### src/rtl/disp_mux.sv
// disp_mux: multiplexed driver for a 6-digit common-anode 7-segment display (HH.MM.SS).
//
// Scans one digit per SCAN_DIV clock cycles, in index order:
//   0 h_msd, 1 h_lsd, 2 m_msd, 3 m_lsd, 4 s_msd, 5 s_lsd.
// All digits are snapshotted together once per frame, on the 5->0 index wrap, so a
// carry rippling through the counters can never show as a torn time. The field
// selected by dsp_edit_sel blinks, with a half-period of BLINK_FRAMES frames.
//
// Ports:
//   dsp_clock    in   system clock; all state changes on its rising edge
//   dsp_reset    in   asynchronous, active-low reset
//   dsp_enable   in   1 = scan active; 0 = display dark and scan frozen
//   dsp_h_lsd    in   hours units (BCD, 4 bits)
//   dsp_h_msd    in   hours tens (2 bits)
//   dsp_m_lsd    in   minutes units (4 bits)
//   dsp_m_msd    in   minutes tens (3 bits)
//   dsp_s_lsd    in   seconds units (4 bits)
//   dsp_s_msd    in   seconds tens (3 bits)
//   dsp_edit_sel in   field to blink: 0 none, 1 hours, 2 minutes, 3 seconds
//   dsp_an       out  anode select, active-low one-hot; bit k drives digit index k
//   dsp_seg      out  segments {g,f,e,d,c,b,a}, active-low
//   dsp_dp       out  decimal point, active-low; lit after digits 1 and 3
module disp_mux #(
  parameter int unsigned SCAN_DIV     = 50000,
  parameter int unsigned BLINK_FRAMES = 100
) (
  input  logic       dsp_clock,
  input  logic       dsp_reset,
  input  logic       dsp_enable,
  input  logic [3:0] dsp_h_lsd,
  input  logic [1:0] dsp_h_msd,
  input  logic [3:0] dsp_m_lsd,
  input  logic [2:0] dsp_m_msd,
  input  logic [3:0] dsp_s_lsd,
  input  logic [2:0] dsp_s_msd,
  input  logic [1:0] dsp_edit_sel,
  output logic [5:0] dsp_an,
  output logic [6:0] dsp_seg,
  output logic       dsp_dp
);

  localparam int unsigned PrescW = (SCAN_DIV > 1) ? $clog2(SCAN_DIV) : 1;
  localparam int unsigned FrameW = (BLINK_FRAMES > 1) ? $clog2(BLINK_FRAMES) : 1;

  localparam logic [PrescW-1:0] PrescLast = PrescW'(SCAN_DIV - 1);
  localparam logic [FrameW-1:0] FrameLast = FrameW'(BLINK_FRAMES - 1);

  localparam logic [2:0] LastDigit = 3'd5;

  // Active-low segment patterns.
  localparam logic [6:0] SegBlank = 7'h7F;
  localparam logic [6:0] SegDash  = 7'h3F;

  // Scan and blink state.
  logic [PrescW-1:0] presc_q, presc_d;
  logic [2:0]        idx_q, idx_d;
  logic [FrameW-1:0] frame_q, frame_d;
  logic              phase_q, phase_d;   // 1 = edited field visible
  logic [5:0][3:0]   snap_q, snap_d;     // element k holds digit index k
  logic [1:0]        sel_q, sel_d;       // shadow of dsp_edit_sel

  // Registered pin drivers.
  logic [5:0] an_q, an_d;
  logic [6:0] seg_q, seg_d;
  logic       dp_q, dp_d;

  logic       presc_wrap;
  logic       frame_wrap;
  logic       sel_change;
  logic [3:0] digit;
  logic [1:0] field;
  logic       blank;

  function automatic logic [6:0] seg_of(input logic [3:0] d);
    logic [6:0] s;
    case (d)
      4'd0:    s = 7'h40;
      4'd1:    s = 7'h79;
      4'd2:    s = 7'h24;
      4'd3:    s = 7'h30;
      4'd4:    s = 7'h19;
      4'd5:    s = 7'h12;
      4'd6:    s = 7'h02;
      4'd7:    s = 7'h78;
      4'd8:    s = 7'h00;
      4'd9:    s = 7'h10;
      default: s = SegDash;
    endcase
    return s;
  endfunction

  // Next-state logic for prescaler, index, snapshot and blink.
  always_comb begin
    presc_wrap = (presc_q == PrescLast);
    frame_wrap = presc_wrap && (idx_q == LastDigit);
    sel_change = (dsp_edit_sel != sel_q);

    presc_d = presc_q;
    idx_d   = idx_q;
    frame_d = frame_q;
    phase_d = phase_q;
    snap_d  = snap_q;
    sel_d   = sel_q;

    if (dsp_enable) begin
      presc_d = presc_wrap ? '0 : presc_q + 1'b1;

      if (presc_wrap) begin
        idx_d = (idx_q == LastDigit) ? 3'd0 : idx_q + 3'd1;
      end

      if (frame_wrap) begin
        // Zero-extend every field to a full BCD nibble.
        snap_d = {dsp_s_lsd, {1'b0, dsp_s_msd},
                  dsp_m_lsd, {1'b0, dsp_m_msd},
                  dsp_h_lsd, {2'b00, dsp_h_msd}};
        if (frame_q == FrameLast) begin
          frame_d = '0;
          phase_d = ~phase_q;
        end else begin
          frame_d = frame_q + 1'b1;
        end
      end

      // A new selection restarts the blink visible; overrides any toggle above.
      if (sel_change) begin
        phase_d = 1'b1;
        frame_d = '0;
        sel_d   = dsp_edit_sel;
      end
    end
  end

  // Output decode from the current index and snapshot.
  always_comb begin
    digit = 4'd0;
    field = 2'd0;
    an_d  = 6'h3F;
    seg_d = SegBlank;
    dp_d  = 1'b1;
    blank = 1'b0;

    if (dsp_enable) begin
      case (idx_q)
        3'd0: begin digit = snap_q[0]; field = 2'd1; an_d = 6'b111110; end
        3'd1: begin digit = snap_q[1]; field = 2'd1; an_d = 6'b111101; end
        3'd2: begin digit = snap_q[2]; field = 2'd2; an_d = 6'b111011; end
        3'd3: begin digit = snap_q[3]; field = 2'd2; an_d = 6'b110111; end
        3'd4: begin digit = snap_q[4]; field = 2'd3; an_d = 6'b101111; end
        3'd5: begin digit = snap_q[5]; field = 2'd3; an_d = 6'b011111; end
        default: begin digit = 4'd0; field = 2'd0; an_d = 6'h3F; end
      endcase

      // sel_q of 0 never matches a field, so nothing blanks.
      blank = !phase_q && (sel_q != 2'd0) && (field == sel_q);
      seg_d = blank ? SegBlank : seg_of(digit);
      dp_d  = !((idx_q == 3'd1) || (idx_q == 3'd3));
    end
  end

  always_ff @(posedge dsp_clock or negedge dsp_reset) begin
    if (!dsp_reset) begin
      presc_q <= '0;
      idx_q   <= 3'd0;
      frame_q <= '0;
      phase_q <= 1'b1;
      snap_q  <= '0;
      sel_q   <= 2'd0;
      an_q    <= 6'h3F;
      seg_q   <= SegBlank;
      dp_q    <= 1'b1;
    end else begin
      presc_q <= presc_d;
      idx_q   <= idx_d;
      frame_q <= frame_d;
      phase_q <= phase_d;
      snap_q  <= snap_d;
      sel_q   <= sel_d;
      an_q    <= an_d;
      seg_q   <= seg_d;
      dp_q    <= dp_d;
    end
  end

  assign dsp_an  = an_q;
  assign dsp_seg = seg_q;
  assign dsp_dp  = dp_q;

endmodule
### config.mk
export PLATFORM = ihp-sg13g2
export DESIGN_NAME = disp_mux
export DESIGN_NICKNAME = d
export VERILOG_FILES = /design/src/rtl/disp_mux.sv
export SDC_FILE = /design/constraint.sdc
export NUM_CORES = 1
export LEC_CHECK = 0
export ABC_AREA = 1
export BUFFER_PORTS_ARGS = -buffer_cell sg13g2_buf_2
export CAP_MARGIN = 20
export CELL_PAD_IN_SITES_DETAIL_PLACEMENT = 2
export CELL_PAD_IN_SITES_GLOBAL_PLACEMENT = 2
export CORE_ASPECT_RATIO = 0.8
export CORE_MARGIN = 20
export CORE_UTILIZATION = 42
export DETAILED_ROUTE_END_ITERATION = 10
export PLACE_DENSITY = 0.84
export SYNTH_ARGS = -nofsm -noshare
export SYNTH_HDL_FRONTEND = slang
export SYNTH_SLANG_ARGS = --single-unit
### constraint.sdc
create_clock -name dsp_clock -period 1.7 [get_ports dsp_clock]
set_input_delay 0.17 -clock dsp_clock [delete_from_list [all_inputs] [get_ports dsp_clock]]
set_output_delay 0.17 -clock dsp_clock [all_outputs]
set_load 0.01 [all_outputs]
### ihp-sg13g2_excerpts/config.mk
# Some lines of ihp-sg13g2/config.mk
# A value set with ?= is a default, which the design's own settings replace.
export DONT_USE_CELLS += \
sg13g2_lgcp_1 \
sg13g2_sighold \
sg13g2_slgcp_1 \
sg13g2_dfrbp_2
export IO_PLACER_V ?= Metal2
export IO_PLACER_H ?= Metal3
export CORE_MARGIN ?= 17.5
export PLACE_DENSITY ?= 0.65
export MIN_ROUTING_LAYER    ?= Metal2
export MAX_ROUTING_LAYER    ?= Metal5
### ihp-sg13g2_excerpts/tech.lef
# Some lines of ihp-sg13g2/lef/sg13g2_tech.lef
LAYER Metal2
  TYPE ROUTING ;
  DIRECTION VERTICAL ;
  PITCH 0.48 ;
  WIDTH 0.20 ;
END Metal2
LAYER Metal3
  TYPE ROUTING ;
  DIRECTION HORIZONTAL ;
  PITCH 0.42 ;
  WIDTH 0.20 ;
END Metal3
LAYER Metal4
  TYPE ROUTING ;
  DIRECTION VERTICAL ;
  PITCH 0.48 ;
  WIDTH 0.20 ;
END Metal4
LAYER Metal5
  TYPE ROUTING ;
  DIRECTION HORIZONTAL ;
  PITCH 0.42 ;
  WIDTH 0.20 ;
END Metal5
# Some lines of ihp-sg13g2/lef/sg13g2_stdcell.lef
SITE CoreSite
  CLASS CORE ;
  SIZE 0.48 BY 3.78 ;
END CoreSite
### ihp-sg13g2_excerpts/setRC.tcl
# Some lines of ihp-sg13g2/setRC.tcl
# Resistance in kohm and capacitance in pF, per um of wire. Final timing uses extracted values instead.
set_layer_rc -layer Metal2 -resistance 2.53519E-03 -capacitance 1.69121E-04
set_layer_rc -layer Metal3 -resistance 1.54329E-03 -capacitance 1.82832E-04
set_layer_rc -layer Metal4 -resistance 6.31424E-04 -capacitance 1.66454E-04
set_layer_rc -layer Metal5 -resistance 6.84051E-04 -capacitance 8.57431E-05
set_wire_rc -signal -resistance 2.07259E-03 -capacitance 1.73072E-04
set_wire_rc -clock -resistance 2.48603E-03 -capacitance 1.44812E-04
### ihp-sg13g2_excerpts/cells.lib
/* An excerpt, not the whole library; the values are those that the flow read. It holds, for a
   selection of cell families, the type with the most total area after synthesis of run 1. Some
   cells of the worst setup path after synthesis of run 1 are included. Delay tables are given for
   some arcs of that path, cut to the rows and columns near its slews and loads. Other cells,
   attributes and tables are omitted. */
/* ihp-sg13g2/lib/sg13g2_stdcell_typ_1p20V_25C.lib */
library (sg13g2_stdcell_typ_1p20V_25C) {
  delay_model : table_lookup;
  capacitive_load_unit (1,pf);
  leakage_power_unit : "1pW";
  time_unit : "1ns";
  voltage_unit : "1V";
  nom_temperature : 25;
  nom_voltage : 1.2;
  operating_conditions (sg13g2_stdcell_typ_1p20V_25C) {
    process : 1;
    temperature : 25;
    voltage : 1.2;
  }
  lu_table_template (TIMING_DELAY_7x7ds1) {
    variable_1 : input_net_transition;
    variable_2 : total_output_net_capacitance;
  }
  cell (sg13g2_dfrbpq_1) {
    area : 48.9888;
    cell_leakage_power : 510.516;
    pin (Q) {
      direction : "output";
      function : "IQ";
      max_capacitance : 0.3;
      timing () {
        related_pin : "CLK";
        timing_sense : non_unate;
        timing_type : rising_edge;
        cell_rise (TIMING_DELAY_7x7ds1) {
          index_1 ("0.0186, 0.0966");
          index_2 ("0.001, 0.0234, 0.039");
          values ( \
            "0.156312, 0.221556, 0.264872", \
            "0.193883, 0.259702, 0.303134" \
          );
        }
      }
    }
    pin (CLK) {
      direction : "input";
      capacitance : 0.00276968;
    }
    pin (D) {
      direction : "input";
      capacitance : 0.00141962;
    }
    pin (RESET_B) {
      direction : "input";
      capacitance : 0.00508666;
    }
    ff (IQ,IQN) {
      clear : "RESET_B'";
      clocked_on : "CLK";
      next_state : "D";
    }
  }
  cell (sg13g2_inv_1) {
    area : 5.4432;
    cell_leakage_power : 63.0032;
    pin (Y) {
      direction : "output";
      function : "!(A)";
      max_capacitance : 0.3;
    }
    pin (A) {
      direction : "input";
      capacitance : 0.00286745;
    }
  }
  cell (sg13g2_mux2_1) {
    area : 18.144;
    cell_leakage_power : 246.339;
    pin (X) {
      direction : "output";
      function : "(!S*A0)+(S*A1)";
      max_capacitance : 0.3;
    }
    pin (A0) {
      direction : "input";
      capacitance : 0.00278055;
    }
    pin (A1) {
      direction : "input";
      capacitance : 0.00288461;
    }
    pin (S) {
      direction : "input";
      capacitance : 0.00505031;
    }
  }
  cell (sg13g2_nand2_1) {
    area : 7.2576;
    cell_leakage_power : 81.2456;
    pin (Y) {
      direction : "output";
      function : "!(A*B)";
      max_capacitance : 0.3;
    }
    pin (A) {
      direction : "input";
      capacitance : 0.00288593;
    }
    pin (B) {
      direction : "input";
      capacitance : 0.00297812;
    }
  }
  cell (sg13g2_nand2_2) {
    area : 10.8864;
    pin (Y) {
      direction : "output";
      function : "!(A*B)";
      max_capacitance : 0.6;
      timing () {
        related_pin : "B";
        timing_sense : negative_unate;
        timing_type : combinational;
        cell_fall (TIMING_DELAY_7x7ds1) {
          index_1 ("0.0186, 0.0966");
          index_2 ("0.001, 0.0468");
          values ( \
            "0.0335398, 0.133185", \
            "0.0573555, 0.170153" \
          );
        }
      }
    }
    pin (A) {
      direction : "input";
      capacitance : 0.00559162;
    }
    pin (B) {
      direction : "input";
      capacitance : 0.00571313;
    }
  }
  cell (sg13g2_nand3_1) {
    area : 9.072;
    pin (Y) {
      direction : "output";
      function : "!(A*B*C)";
      max_capacitance : 0.3;
      timing () {
        related_pin : "A";
        timing_sense : negative_unate;
        timing_type : combinational;
        cell_fall (TIMING_DELAY_7x7ds1) {
          index_1 ("0.0966, 0.174");
          index_2 ("0.001, 0.0234, 0.039");
          values ( \
            "0.0694206, 0.217081, 0.310674", \
            "0.0856332, 0.252329, 0.347774" \
          );
        }
      }
      timing () {
        related_pin : "B";
        timing_sense : negative_unate;
        timing_type : combinational;
        cell_fall (TIMING_DELAY_7x7ds1) {
          index_1 ("0.0186, 0.0966, 0.174");
          index_2 ("0.001, 0.0234");
          values ( \
            "0.0533148, 0.188643", \
            "0.0793009, 0.223065", \
            "0.0964369, 0.254611" \
          );
        }
      }
    }
    pin (A) {
      direction : "input";
      capacitance : 0.00287977;
    }
    pin (B) {
      direction : "input";
      capacitance : 0.00300949;
    }
    pin (C) {
      direction : "input";
      capacitance : 0.00297917;
    }
  }
  cell (sg13g2_nor2_1) {
    area : 7.2576;
    cell_leakage_power : 82.9235;
    pin (Y) {
      direction : "output";
      function : "!(A+B)";
      max_capacitance : 0.3;
      timing () {
        related_pin : "A";
        timing_sense : negative_unate;
        timing_type : combinational;
        cell_rise (TIMING_DELAY_7x7ds1) {
          index_1 ("0.0186, 0.0966, 0.174");
          index_2 ("0.001, 0.0234");
          values ( \
            "0.0419479, 0.172917", \
            "0.0656106, 0.20404", \
            "0.078468, 0.231196" \
          );
        }
      }
      timing () {
        related_pin : "B";
        timing_sense : negative_unate;
        timing_type : combinational;
        cell_fall (TIMING_DELAY_7x7ds1) {
          index_1 ("0.0186, 0.0966, 0.174");
          index_2 ("0.001, 0.0234");
          values ( \
            "0.0219387, 0.0737406", \
            "0.0431965, 0.119781", \
            "0.0545436, 0.154157" \
          );
        }
      }
    }
    pin (A) {
      direction : "input";
      capacitance : 0.00304068;
    }
    pin (B) {
      direction : "input";
      capacitance : 0.00291906;
    }
  }
  cell (sg13g2_nor3_2) {
    area : 16.3296;
    pin (Y) {
      direction : "output";
      function : "!(A+B+C)";
      max_capacitance : 0.6;
      timing () {
        related_pin : "C";
        timing_sense : negative_unate;
        timing_type : combinational;
        cell_rise (TIMING_DELAY_7x7ds1) {
          index_1 ("0.0186, 0.0966, 0.174, 0.3294");
          index_2 ("0.001, 0.0468");
          values ( \
            "0.0462979, 0.253526", \
            "0.0695274, 0.282839", \
            "0.0837911, 0.313448", \
            "0.103388, 0.372808" \
          );
        }
      }
    }
    pin (A) {
      direction : "input";
      capacitance : 0.00575969;
    }
    pin (B) {
      direction : "input";
      capacitance : 0.0057518;
    }
    pin (C) {
      direction : "input";
      capacitance : 0.00557185;
    }
  }
}
# Word-level counts from Yosys, hierarchy flattened
# Memory sizes are Yosys's and may differ from the RTL's.
# Cells that the tools add are included.
# op_classes
addsub,3
n_eq_ne,9
mux,17
n_bitwise,1
reduce_logical,18
# op_table
operator,n
one-hot mux 6 bit (6 select lines),1
2-to-1 mux 7 bit,5
one-hot mux 4 bit (6 select lines),1
"adder 16 x 1 -> 16 bit, second input constant",1
"== test 16 bit, second input constant",1
2-to-1 mux 16 bit,1
AND reduction 2 bit,4
"adder 7 x 1 -> 7 bit, second input constant",1
"== test 7 bit, second input constant",1
"== test 3 x 2 -> 1 bit, second input constant",2
"== test 3 bit, second input constant",2
2-to-1 mux 6 bit,1
one-hot mux 2 bit (3 select lines),1
nonzero test 2 bit,3
OR reduction 2 bit,3
2-to-1 mux 1 bit,4
2-to-1 mux 4 bit,1
"adder 3 x 1 -> 3 bit, second input constant",1
"== test 3 x 1 -> 1 bit, second input constant",1
logical AND 1 bit,3
logical NOT 3 bit,1
2-to-1 mux 3 bit,1
AND reduction 3 bit,1
== test 2 bit,1
other kinds (5),6
# totals
register_bits,63
rom_bits,112
wordCells,63
mem_count,1
# memory_table
name,words,width,rd,rd_ports_with_merged_regs,wr,line,source
(name not given),16,7,1,0,0,76,case (d)

# Longest topological paths before layout
# Gate-level depths: netlist of run 1.
# depth
depth_word,8
ltp_mapped,12
ltp_nobuf,12

# Least setup slack after synthesis of run 1
# Ideal clock, no wire load.
# synth_timing
path_kind,register to register
start,register presc_q[6]
end,register presc_q[14]
setup_time_ps,125
arrival_time_ps,1024
required_ps,1575
setup_slack_ps,551
path_stages_with_launch,9
path_buffers,0
synth_period_minus_slack_ps,1149
cell_sequence,dfrbpq_1 nand2_2 nor2_1 nand3_1 nor3_2 nand3_1 nor3_2 nor2_1 nor3_2
# synth_between
elab_chain_cells,2
elab_cells_between_ends,3
classes_between,add/sub (1); eq/ne (1); mux (1)
# synth_lines
item,line,source
start: declaration,55,"logic [PrescW-1:0] presc_q, presc_d;"
start signal: assignment,173,presc_q <= presc_d;
adder 16 x 1 -> 16 bit / == test 16 bit (equally long branches),"106, 94",
2-to-1 mux 16 bit (*),106,presc_d = presc_wrap ? '0 : presc_q + 1'b1;
# Every way passes the cells marked *; elsewhere a longest branch is shown, timed or not.
# A chain may end at the register's enable or synchronous reset.

# Worst setup path in the final report of run 1
# layout_timing
start,register idx_q[1]
end,register seg_q[5] (netlist: dsp_seg[5])
# layout_between
elab_chain_cells,8
elab_cells_between_ends,18
classes_between,eq/ne (6); mux (6); reduce/logical (5); memory (1)
# layout_lines
item,line,source
start: declaration,56,"logic [2:0] idx_q, idx_d;"
start signal: assignment,174,idx_q <= idx_d;
"parallel branches: the longest is 6 deep, another holds memory read (16 x 7 bit)",n/a,
2-to-1 mux 7 bit (*),156,seg_d = blank ? SegBlank : seg_of(digit);
2-to-1 mux 7 bit (*),143,if (dsp_enable) begin
end signal: assignment,170,seg_q <= SegBlank;
end signal: assignment,180,seg_q <= seg_d;
end: declaration,64,"logic [6:0] seg_q, seg_d;"
# Mark *: on every way between the ends. The select of a mux whose other input is x is not followed.

# Use of the excerpt's cells after synthesis of run 1
# synth_cells_by_type
cell_type,n,area_um2
dfrbpq_1,63,3086.3
mux2_1,21,381.0
nand2_1,42,304.8
inv_1,48,261.3
nor2_1,32,232.2
nand3_1,17,154.2
nor3_2,6,98.0
nand2_2,3,32.7
types not in the excerpt (17),90,925.3
total,322,5475.8

# Worst setup path after synthesis of run 1, arc by arc
# Ideal clock, no wire load.
# synth_launch
path_kind,register to register
launch_clk_at_ns,0.0000
# synth_path_arcs
cell_type,pins,edge_in_out,input_slew_ns,fanout,output_load_pF,cell_delay_ns,t_out_ns
dfrbpq_1,CLK to Q,rise to rise,0.0000,5,0.0177,0.1959,0.1959
nand2_2,B to Y,rise to fall,0.0812,2,0.0059,0.0645,0.2604
nor2_1,A to Y,fall to rise,0.0394,2,0.0057,0.0762,0.3366
nand3_1,B to Y,rise to fall,0.0678,3,0.0108,0.1312,0.4678
nor3_2,C to Y,fall to rise,0.1184,4,0.0140,0.1353,0.6031
nand3_1,A to Y,rise to fall,0.1347,4,0.0182,0.1977,0.8008
nor3_2,C to Y,fall to rise,0.1810,2,0.0060,0.1100,0.9107
nor2_1,B to Y,rise to fall,0.0980,1,0.0054,0.0585,0.9693
nor3_2,C to Y,fall to rise,0.0392,1,0.0014,0.0543,1.0236
# synth_path_end
arrival_time_ns,1.0236
required_ns,1.5746
setup_slack_ns,0.5510

==> impl_results.rst, run 1 <==
.. list-table::
   :header-rows: 1

   * - Metric
     - Value
   * - Status
     - finished with violations
   * - Violated checks
     - fanout limit
   * - Number of primary I/O pins
     - 39
   * - Cell count of the worst reg-to-reg path
     - 11
   * - Post-cts resize count
     - 0
   * - Capturing point of the worst reg2reg path
     - dsp_seg[5]$_DFF_PN1_
   * - Aggregate routed wire length
     - 11,000 um
   * - Setup repair after global routing missed its margin
     - false
   * - Overall power after layout
     - 3.66 mW
   * - Maximum number of pins on one net before global-route repair
     - 17
   * - Post-route cell area
     - 6320 um2
   * - Synth-to-Final Area Change
     - 15.4%
   * - Rel. slew slack
     - 88.7%
   * - Sum of overflow across all layers after global routing
     - 0
   * - Transition time of the tightest slew-check pin
     - 0.284 ns
   * - Final std cells w/o fill
     - 394
   * - Total number of vias
     - 2,348
   * - NumNets Final
     - 420
   * - Ratio of cells with drive above 1 in the final layout
     - between 10% and 20%
   * - Number of antenna violations at the first check in global routing
     - 0
   * - Final worst path period share
     - 89.5%
   * - Net load switching power
     - 0.642 mW
   * - Number of clock sinks seen by CTS
     - 63
   * - Root Buffer Master
     - buf_4
   * - Startpoint of the most critical setup path
     - idx_q[1]$_DFFE_PN0P_
   * - Flop2flop setup slack
     - between 0.15 and 0.2 ns
   * - Power per standard cell area
     - 579 nW/um2
   * - Metal2 routed wirelength after detailed routing
     - 6240 um
   * - Number of nets still failing antenna checks after routing
     - 0
   * - Startpoint types
     - flip-flop
   * - Core Util, Final
     - approximately 51%
   * - Hold Vio Cnt, Final
     - 0
   * - Final period demand of the worst path
     - 1.52 ns
   * - Area of the core region
     - roughly 13,000 um2
   * - Synthesized Nets
     - 347
   * - Sw Share
     - 17.6%
   * - Initial Utilization
     - 43.8%
   * - Worst-case setup slack after placement
     - 0.107 ns
   * - Commonest non-fill, non-tap cell in the layout
     - dfrbpq_1
   * - Horizontal die dimension
     - 168 um
   * - Mux contribution to synthesized area
     - 6.96%
   * - Type of destination of the critical path
     - flip-flop
   * - Signal arrival time at the worst endpoint
     - 1.74 ns
   * - Worst-path clk slew
     - around 0.03 ns
   * - First-pass DRT Iterations
     - 4
   * - Residual DRC
     - 0
   * - Worst voltage drop across the vdd grid
     - 5610 uV
   * - Pins over their fanout limit
     - 1
   * - Via/cell ratio
     - 5.96
   * - Endpoints failing setup
     - 0
   * - Static Leak
     - between 400 and 500 nW
   * - Mean Syn Cell Area
     - 17.0 um2
   * - Data required time of the worst path
     - 1.92 ns
   * - Tapcell Cnt
     - 0
   * - Most frequent cells in the layout
     - 63 x dfrbpq_1, 49 x inv_1, 42 x nand2_1, 40 x buf_2, 32 x nor2_1
   * - Total standard cell area after synthesis
     - around 5500 um2
   * - Crit path max fanout
     - 8
   * - Largest family of logic cells by synthesized area
     - simple AND/OR/NAND/NOR gates
   * - TritonCTS clock tree
     - built
   * - Internal power summed over all cells
     - between 3 and 4 mW
   * - XOR/XNOR Fraction of Synth Area
     - 2.92%
   * - Post-DR wirelength/cell
     - 27.8 um
   * - Comb power frac
     - 7.6%
   * - Clock latency of the later-clocked register in the worst-skew pair
     - about 0.34 ns
   * - Sequential power share
     - between 60% and 70%
   * - H-tree lvl count
     - 4
   * - Class of the tightest hold or removal check
     - in2reg
   * - Number of max-cap violations
     - 0
   * - Number of global-route vias before repair
     - 2,643
   * - Max Transition Viols Final
     - 0
   * - Die Footprint
     - ~24,000 um2
   * - Placed Instances
     - 370
   * - Metal3 routed wirelength
     - 4610 um
   * - Cell count after synthesis
     - 322
   * - Fmax achieved
     - 657 MHz
   * - Die height
     - 142 um
   * - Sequential cell area fraction in the yosys report
     - 56.4%
   * - DP Area
     - around 6000 um2
   * - Fraction of power consumed by the clock network
     - 30.4%
   * - Worst hold-check slack
     - 0.0198 ns
   * - Yosys reg bits
     - 63
   * - PnR worst setup slack
     - roughly 0.18 ns
   * - First-pass GRT wire length
     - between 15,000 and 20,000 um
   * - Core Rows
     - 26
   * - Final TNS setup
     - 0 ns
   * - Capturing element of the worst setup path
     - dsp_seg[5]$_DFF_PN1_
   * - Global placement routability congestion
     - between 0.4 and 0.5
   * - Total clock buffers created by CTS
     - 17
   * - Compound-Gate Fraction of Synth Area
     - 4.67%
   * - Number of buffers between clock root and the deepest sink
     - 2
   * - Critical path class
     - reg2reg
   * - Combined global-route utilization of all metal layers
     - 6.58%
   * - Simple-gate area share of the yosys netlist
     - 23.0%
   * - Worst-case clock skew
     - 0.00623 ns
   * - Number of antenna cells inserted
     - 0
   * - YS warnings
     - 1
   * - Post-synthesis cell type count
     - 25
   * - FF-to-FF Start
     - idx_q[1]$_DFFE_PN0P_
   * - Detailed-routed wire length on Metal4
     - 110 um
   * - 1st-iter DRT viols
     - around 130
   * - Port Buffers
     - 38
   * - Detail Placement HPWL
     - 8570 um
-- cells in the mapped netlist --
| cell type | instances | area, um2 |
|---|---|---|
| buf_4 | 3 | 43.5 |
| nand2_1 | 42 | 305 |
| nand2b_1 | 2 | 18.1 |
| nor3_2 | 6 | 98.0 |
| buf_2 | 2 | 18.1 |
| nor3_1 | 13 | 118 |
| nand3b_1 | 1 | 12.7 |
| nor2_1 | 32 | 232 |
| and3_1 | 2 | 25.4 |
| xor2_1 | 3 | 43.5 |
| mux2_1 | 21 | 381 |
| nor2_2 | 2 | 21.8 |
| nand4_1 | 5 | 54.4 |
| a21oi_1 | 15 | 136 |
| dfrbpq_1 | 63 | 3090 |
| nand2_2 | 3 | 32.7 |
| a22oi_1 | 1 | 10.8 |
| o21ai_1 | 12 | 109 |
| nor4_1 | 3 | 32.7 |
| inv_4 | 1 | 10.9 |
| inv_1 | 48 | 261 |
| nand3_1 | 17 | 154 |
| xnor2_1 | 8 | 116 |
| nor2b_1 | 12 | 109 |
| and2_1 | 5 | 45.4 |
-- power by group through the flow --
stage          Clock [mW]  Sequential, mW  Combinational (mW)
2_1_floorplan           0            2.27               0.180
3_3_place_gp            0            2.28               0.266
3_5_place_dp            0            2.29               0.281
4_1_cts              1.13            2.27               0.284
5_1_grt              1.19            2.28               0.320
6_report             1.11            2.27               0.279
-- worst min path at each step --
| stage | cells past startpoint | to | start |
|---|---|---|---|
| after detailed placement | 2 | frame_q[1]$_DFFE_PN0P_ | frame_q[1]$_DFFE_PN0P_ |
| after global routing | 2 | snap_q[1]$_DFFE_PN0P_ | dsp_h_msd[1] |
| after CTS | 3 | sel_q[0]$_DFFE_PN0P_ | dsp_edit_sel[0] |
| after floorplan | 2 | frame_q[1]$_DFFE_PN0P_ | frame_q[1]$_DFFE_PN0P_ |
| final | 3 | sel_q[0]$_DFFE_PN0P_ | dsp_edit_sel[0] |
| after global placement | 2 | frame_q[1]$_DFFE_PN0P_ | frame_q[1]$_DFFE_PN0P_ |
-- final cells by class --
| cell class | count | area [um2] |
|---|---|---|
| clock buffer | 17 | 392 |
| clock inverter | 1 | 5.44 |
| fill | 793 | 6180 |
| inverter | 49 | 272 |
| multi-input combinational | 205 | 2060 |
| sequential | 63 | 3090 |
| timing repair buffer | 59 | 508 |
-- cells by family (layout without fill, tap and decap cells) --
group,Yosys count,after routing
buffers and inverters,54,126
AND/OR/NAND/NOR,145,145
multiplexers,21,21
XOR/XNOR,11,11
AO/OA/AOI/OAI,28,28
flip-flops,63,63
-- routing by layer --
layer   GRT usage [%]  part of all wire, %  up-vias
Metal5              0                    0        -
Metal3           10.1                   42       18
Metal2           17.1                   57     1091
Metal1              -                    -     1239
Metal4              0                  1.0        0
-- what timing repair did --
action	CTS	global route
setup buffers	0	6
endpoints found under the setup margin	0	9
hold buffers	0	0
-- critical path, cell delays in order (launching register included) --
cell and delay (ns):
dfrbpq_1 0.27, nand2_1 0.16, nor2_1 0.23, inv_1 0.11, o21ai_1 0.12, nor3_2 0.08, inv_1 0.06, nand2b_1 0.10
nand2_1 0.07, nand2_1 0.08, nor2b_1 0.07, nor2_1 0.04
-- registers in the layout (all words and copies together) (netlist names) --
| register | count |
|---|---|
| snap_q | 20 |
| presc_q | 16 |
| dsp_seg | 7 |
| frame_q | 7 |
| dsp_an | 6 |
| idx_q | 3 |
| sel_q | 2 |
| dsp_dp | 1 |
| phase_q | 1 |
No activity file was read; power rests on OpenSTA's default activity.
==> run 2, diff against run 1 <==
- CELL_PAD_IN_SITES_DETAIL_PLACEMENT: 2 -> 0
- CELL_PAD_IN_SITES_GLOBAL_PLACEMENT: 2 -> 1
- CORE_UTILIZATION: 42 -> 51
- CTS_BUF_LIST: default -> sg13g2_buf_4
- PLACE_DENSITY: 0.84 -> 0.85
==> run 2 against run 1 <==
  * The flow still finishes with violations (fanout limit)
  * Clock power fell by 38%
  * Final cell count shrank 0.51%
  * Maximum frequency down 2.1%
  * Highest routed layer unchanged
  * Total power is 12% lower
  * Global-route usage down 0.27 points
  * Sequential cell count is the same
  * Utilization is 11 points higher
  * Critical path depth decreased by 4
  * Die area down 13%
  * Clock-buffer cell count unchanged
  * Worst setup slack got worse by 0.032 ns
==> impl_results.rst, run 2 (synthesis gave the netlist of run 1 again) <==
.. list-table::
   :header-rows: 1

   * - Metric
     - Value
   * - Status
     - finished with violations
   * - Flop2flop setup slack
     - 0.15 ns
   * - Number of antenna violations at the first check in global routing
     - 0
   * - 1st-iter DRT viols
     - 77
   * - Startpoint of the most critical setup path
     - idx_q[0]$_DFFE_PN0P_
   * - Rel. slew slack
     - between 80% and 90%
   * - Number of max-cap violations
     - 0
   * - Signal arrival time at the worst endpoint
     - 1.71 ns
   * - Die Footprint
     - 20,700 um2
   * - Power per standard cell area
     - about 520 nW/um2
   * - Total number of vias
     - 2,263
   * - Endpoints failing setup
     - 0
   * - FILL cells
     - 542
   * - Tapcell Cnt
     - 0
   * - Total clock buffers created by CTS
     - 17
   * - H-tree lvl count
     - 4
   * - Post-DR wirelength/cell
     - 22.9 um
   * - Startpoint types
     - flip-flop
   * - Largest registers ranked by flip-flop count
     - snap_q (20), presc_q (16)
   * - Detail Placement HPWL
     - slightly above 7000 um
   * - Crit path max fanout
     - 8
   * - Area of the core region
     - 10,100 um2
   * - Horizontal die dimension
     - 156 um
   * - Cell chain of the critical path
     - inv_1 > nor3_2 > and2_1 > nand3_1 > buf_1 > buf_1 > mux2_1
   * - WP buf/inv
     - 3
   * - Sum of overflow across all layers after global routing
     - 0
   * - Kind of cell with the highest combined delay on the critical path
     - buffers and inverters
   * - Most frequent cells in the layout
     - 63 x dfrbpq_1, 49 x inv_1, 42 x nand2_1, 38 x buf_2, 32 x nor2_1
   * - Capturing point of the worst reg2reg path
     - snap_q[10]$_DFFE_PN0P_
   * - Static Leak
     - between 200 and 300 nW
   * - Synth-to-Final Area Change
     - 12.3%
   * - Post-CTS setup buffers
     - 0
   * - Number of instances on the worst hold path
     - 2
   * - FF-to-FF Start
     - idx_q[0]$_DFFE_PN0P_
   * - Number of antenna cells inserted
     - 0
   * - Data required time of the worst path
     - 1.86 ns
   * - Maximum number of pins on one net before global-route repair
     - 17
   * - Worst-case setup slack after placement
     - 0.139 ns
   * - Initial Utilization
     - 54.4%
   * - Slowest cell delay on critical path
     - 0.25 ns
   * - Register with the highest flop count
     - snap_q
   * - Final period demand of the worst path
     - 1.55 ns
   * - Violated checks
     - fanout limit
   * - Root Buffer Master
     - buf_4
   * - Largest register FFs
     - 20
   * - Number of buffers inserted by hold repair at cts
     - 0
   * - Cell depth of the worst setup path
     - 7
   * - Number of primary I/O pins
     - 39
   * - Ratio of cells with drive above 1 in the final layout
     - 17.1%
   * - Combined global-route utilization of all metal layers
     - 6.31%
   * - Transition time of the tightest slew-check pin
     - 0.267 ns
   * - First-pass DRT Iterations
     - 4
   * - Class of the tightest hold or removal check
     - in2reg
   * - Clock latency of the later-clocked register in the worst-skew pair
     - 0.28 ns
   * - Port Buffers
     - 38
   * - Number of global-route vias before repair
     - 2,480
   * - Worst-path clk slew
     - 0.04 ns
   * - Global placement routability congestion
     - 0.524
   * - Cell count of the worst reg-to-reg path
     - 7
   * - Worst-case clock skew
     - 0.00698 ns
   * - Max Transition Viols Final
     - 0
   * - Final TNS setup
     - 0 ns
   * - Via/cell ratio
     - 5.77
   * - Commonest non-fill, non-tap cell in the layout
     - dfrbpq_1
   * - NumNets Final
     - approximately 420
   * - Core Rows
     - 23
   * - Aggregate routed wire length
     - 9000 um
   * - Pins over their fanout limit
     - 1
   * - Post-cts resize count
     - 0
   * - Post-route cell area
     - 6150 um2
   * - Worst voltage drop across the vdd grid
     - 9960 uV
   * - Capturing element of the worst setup path
     - snap_q[10]$_DFFE_PN0P_
   * - Type of destination of the critical path
     - flip-flop
   * - Slowest cell on the critical path
     - dfrbpq_1
   * - Hold Vio Cnt, Final
     - 0
   * - Die height
     - 133 um
   * - Fmax achieved
     - 644 MHz
   * - Number of clock sinks seen by CTS
     - 63
   * - Residual DRC
     - 0
   * - Number of nets still failing antenna checks after routing
     - 0
   * - Final worst path period share
     - between 90% and 100%
   * - PnR worst setup slack
     - roughly 0.15 ns
   * - DP Area
     - roughly 6000 um2
   * - Number of buffers between clock root and the deepest sink
     - 2
   * - TritonCTS clock tree
     - built
   * - Setup repair after global routing missed its margin
     - false
   * - First-pass GRT wire length
     - 14,400 um
   * - Critical path class
     - reg2reg
   * - Cell repeated most along the worst path
     - buf_1
[run 2: cell count changes in the layout (fill, tap and decap cells not counted)]
| cell | before | now |
|---|---|---|
| buf_4 | 2 | 17 |
| buf_2 | 40 | 38 |
| buf_8 | 16 | 0 |
| buf_1 | 18 | 19 |
[run 2: how the worst min path moves through the flow]
stage | from | slack [ns] | to
after detailed placement | frame_q[1]$_DFFE_PN0P_ | 0.28 | frame_q[1]$_DFFE_PN0P_
after global placement | frame_q[1]$_DFFE_PN0P_ | 0.28 | frame_q[1]$_DFFE_PN0P_
final | dsp_h_lsd[0] | 0.08 | snap_q[4]$_DFFE_PN0P_
after CTS | dsp_edit_sel[0] | 0.07 | sel_q[0]$_DFFE_PN0P_
after global routing | dsp_s_lsd[2] | 0.05 | snap_q[22]$_DFFE_PN0P_
after floorplan | frame_q[1]$_DFFE_PN0P_ | 0.26 | frame_q[1]$_DFFE_PN0P_
[run 2: worst reg2reg max path, stage delays in order, from the launching register on]
cell and delay, ns:
dfrbpq_1 0.25, inv_1 0.13, nor3_2 0.18, and2_1 0.14, nand3_1 0.14, buf_1 0.21
buf_1 0.22, mux2_1 0.17
[run 2: cell type report]
class                   instances  area, um2  share of cell area [%]
clock inverters                 1       5.44                  0.0885
multi-input cells             205       2060                    33.4
flip-flops and latches         63       3090                    50.2
clock buffers                  17        247                    4.01
inverters                      49        272                    4.43
repair buffers                 57        483                    7.85
[run 2: power by group]
group | total [mW] | switching [mW] | internal [mW]
Sequential | 2.27 | 0.0861 | 2.18
Clock | 0.688 | 0.323 | 0.364
Combinational | 0.270 | 0.149 | 0.121
Total | 3.22 | 0.559 | 2.67
[run 2: per-stage QoR]
| step | util, % | power [mW] | instances | hold slack [ns] |
|---|---|---|---|---|
| after global routing | 61.1 | 3.34 | 392 | 0.0500 |
| after floorplan | - | 2.44 | 322 | 0.262 |
| final | 61.1 | 3.22 | 392 | 0.0823 |
| after global placement | 58.6 | 2.55 | 374 | 0.276 |
| after CTS | 61.1 | 3.24 | 392 | 0.0681 |
| after detailed placement | 58.6 | 2.56 | 374 | 0.279 |
[run 2: per-layer routing]
metal / wire, um / global-route usage [%]
Metal5: 0 / 0
Metal4: 65 / 0
Metal3: 4770 / 12.2
Metal2: 4160 / 13.1
==> run 3, diff against run 2 <==
- REMOVE_ABC_BUFFERS: default -> 1
==> run 3 against run 2 <==
  * The run still ends with fanout limit unresolved
  * Sequential power about the same
  * Worst setup slack gained 0.013 ns
  * Global-route usage decreased by 0.053 points
  * Utilization is essentially flat
  * Critical path depth unchanged
  * Sequential cell count did not move
  * Non-clock buffer count unchanged
  * Combinational power about the same
  * Final cell count did not move
  * Highest routed layer unchanged
==> impl_results.rst, run 3 (synthesis gave the netlist of run 1 again) <==
.. list-table::
   :header-rows: 1

   * - Metric
     - Value
   * - Status
     - finished with violations
   * - Violated checks
     - fanout limit
   * - Internal power summed over all cells
     - 2.67 mW
   * - Fmax achieved
     - 649 MHz
   * - Sum of overflow across all layers after global routing
     - 0
   * - Number of max-cap violations
     - 0
   * - Root Buffer Master
     - buf_4
   * - Global placement routability congestion
     - 0.505
   * - Cell chain of the critical path
     - inv_1 > nor3_2 > and2_1 > nand3_1 > buf_2 > buf_1 > mux2_1
   * - Sequential power share
     - a little over two thirds
   * - NumNets Final
     - around 420
   * - Die Footprint
     - 20,700 um2
   * - First-pass GRT wire length
     - 14,300 um
   * - Area of the core region
     - roughly 10,000 um2
   * - FF-to-FF Start
     - idx_q[0]$_DFFE_PN0P_
   * - Worst voltage drop across the vdd grid
     - roughly 13,000 uV
   * - H-tree lvl count
     - 4
   * - Hold Vio Cnt, Final
     - 0
   * - Number of instances on the worst hold path
     - 2
   * - Number of buffers inserted by hold repair at cts
     - 0
   * - Ratio of cells with drive above 1 in the final layout
     - between 10% and 20%
   * - Worst-case clock skew
     - approximately 0.0065 ns
   * - Core Rows
     - 23
   * - Detailed-routed wire length on Metal4
     - 83 um
   * - 1st-iter DRT viols
     - 96
   * - Largest register FFs
     - 20
   * - Residual DRC
     - 0
   * - Net load switching power
     - roughly 0.56 mW
   * - Register with the highest flop count
     - snap_q
   * - Fraction of power consumed by the clock network
     - 21.4%
   * - Worst-path clk slew
     - 0.04 ns
   * - Synth-to-Final Area Change
     - 12.3%
   * - Clock latency of the later-clocked register in the worst-skew pair
     - 0.28 ns
   * - Detail Placement HPWL
     - 6830 um
   * - Startpoint of the most critical setup path
     - idx_q[0]$_DFFE_PN0P_
   * - Type of destination of the critical path
     - flip-flop
   * - Aggregate routed wire length
     - 8770 um
   * - Horizontal die dimension
     - roughly 160 um
   * - Pins over their fanout limit
     - 1
   * - Port Buffers
     - 38
   * - Number of nets still failing antenna checks after routing
     - 0
   * - Metal3 routed wirelength
     - about 4400 um
   * - Signal arrival time at the worst endpoint
     - 1.71 ns
   * - Largest registers ranked by flip-flop count
     - snap_q (20), presc_q (16)
   * - Maximum number of pins on one net before global-route repair
     - 17
   * - FILL cells
     - 541
   * - Number of antenna cells inserted
     - 0
   * - Post-CTS setup buffers
     - 0
   * - Combined global-route utilization of all metal layers
     - approximately 6.3%
   * - Cell depth of the worst setup path
     - 7
   * - Number of antenna violations at the first check in global routing
     - 0
   * - Slowest cell on the critical path
     - dfrbpq_1
   * - Post-DR wirelength/cell
     - 22.4 um
   * - Data required time of the worst path
     - 1.87 ns
   * - Number of buffers between clock root and the deepest sink
     - 2
   * - Number of clock sinks seen by CTS
     - 63
   * - Cell count of the worst reg-to-reg path
     - 7
   * - Total area of sequential cells
     - 3090 um2
   * - Static Leak
     - 270 nW
   * - TritonCTS clock tree
     - built
   * - Most frequent cells in the layout
     - 63 x dfrbpq_1, 49 x inv_1, 42 x nand2_1, 39 x buf_2, 32 x nor2_1
   * - Tapcell Cnt
     - 0
   * - Max Transition Viols Final
     - 0
   * - Class of the tightest hold or removal check
     - in2reg
   * - Via/cell ratio
     - 5.67
   * - Endpoints failing setup
     - 0
   * - Final period demand of the worst path
     - between 1.5 and 2 ns
   * - Overall power after layout
     - 3.22 mW
   * - Metal2 routed wirelength after detailed routing
     - about 4200 um
   * - Startpoint types
     - flip-flop
   * - Sw Share
     - 17.3%
   * - Final worst path period share
     - 90.6%
   * - Final std cells w/o fill
     - 392
   * - WP buf/inv
     - 3
   * - Total number of vias
     - 2,224
   * - Rel. slew slack
     - 88.6%
   * - Setup repair after global routing missed its margin
     - false
   * - Critical path class
     - reg2reg
   * - Total clock buffers created by CTS
     - 17
   * - Number of global-route vias before repair
     - 2,466
   * - Crit path max fanout
     - 8
   * - Worst hold start
     - dsp_h_lsd[2]
   * - Power per standard cell area
     - 524 nW/um2
   * - Number of primary I/O pins
     - 39
   * - Multi-input logic area
     - 2060 um2
   * - Comb power frac
     - 8.3%
   * - Die height
     - 133 um
   * - Slowest cell delay on critical path
     - approximately 0.24 ns
   * - First-pass DRT Iterations
     - 4
   * - Initial Utilization
     - 54.4%
   * - Placed Instances
     - ~370
   * - Commonest non-fill, non-tap cell in the layout
     - dfrbpq_1
   * - Post-cts resize count
     - 0
   * - Kind of cell with the highest combined delay on the critical path
     - simple AND/OR/NAND/NOR gates
   * - Transition time of the tightest slew-check pin
     - 0.286 ns
[run 3: final timing paths]
path                                           end  slack, ns
max                          snap_q[1]$_DFFE_PN0P_       0.16
min                          snap_q[6]$_DFFE_PN0P_       0.07
max reg2reg                  snap_q[1]$_DFFE_PN0P_       0.16
min reg2reg                 frame_q[1]$_DFFE_PN0P_       0.28
max in group asynchronous    snap_q[9]$_DFFE_PN0P_       1.04
min in group asynchronous  presc_q[11]$_DFFE_PN0P_       0.13
[run 3: power by group through the flow]
stage,combinational [mW],sequential (mW),clock (mW)
finish,0.267,2.26,0.691
global placement,0.262,2.28,0
detailed placement,0.269,2.28,0
CTS,0.270,2.26,0.707
global route,0.298,2.28,0.770
floorplan,0.174,2.27,0
[run 3: cell type report]
class	instances	area share, %
Inverter	49	4.42
Clock buffer	17	4.01
Sequential cell	63	50.2
Clock inverter	1	0.0885
Timing Repair Buffer	57	7.88
Multi-Input combinational cell	205	33.4
[run 3: metrics by stage]
| stage | util (%) | worst slack [ns] | hold slack (ns) | setup TNS (ns) | instance area [um2] |
|---|---|---|---|---|---|
| 2_1_floorplan | - | -0.332 | 0.249 | -2.25 | 5410 |
| 3_3_place_gp | 58.7 | 0.228 | 0.276 | 0 | 5900 |
| 3_5_place_dp | 58.7 | 0.170 | 0.277 | 0 | 5900 |
| 4_1_cts | 61.2 | 0.141 | 0.0624 | 0 | 6150 |
| 5_1_grt | 61.2 | 0.0177 | 0.0380 | 0 | 6150 |
| 6_report | 61.2 | 0.160 | 0.0740 | 0 | 6150 |
[run 3: layer usage]
layer | GRT usage (%) | share of wire, %
Metal5 | 0 | 0
Metal4 | 0 | 0.95
Metal3 | 11.4 | 51
Metal2 | 13.9 | 48
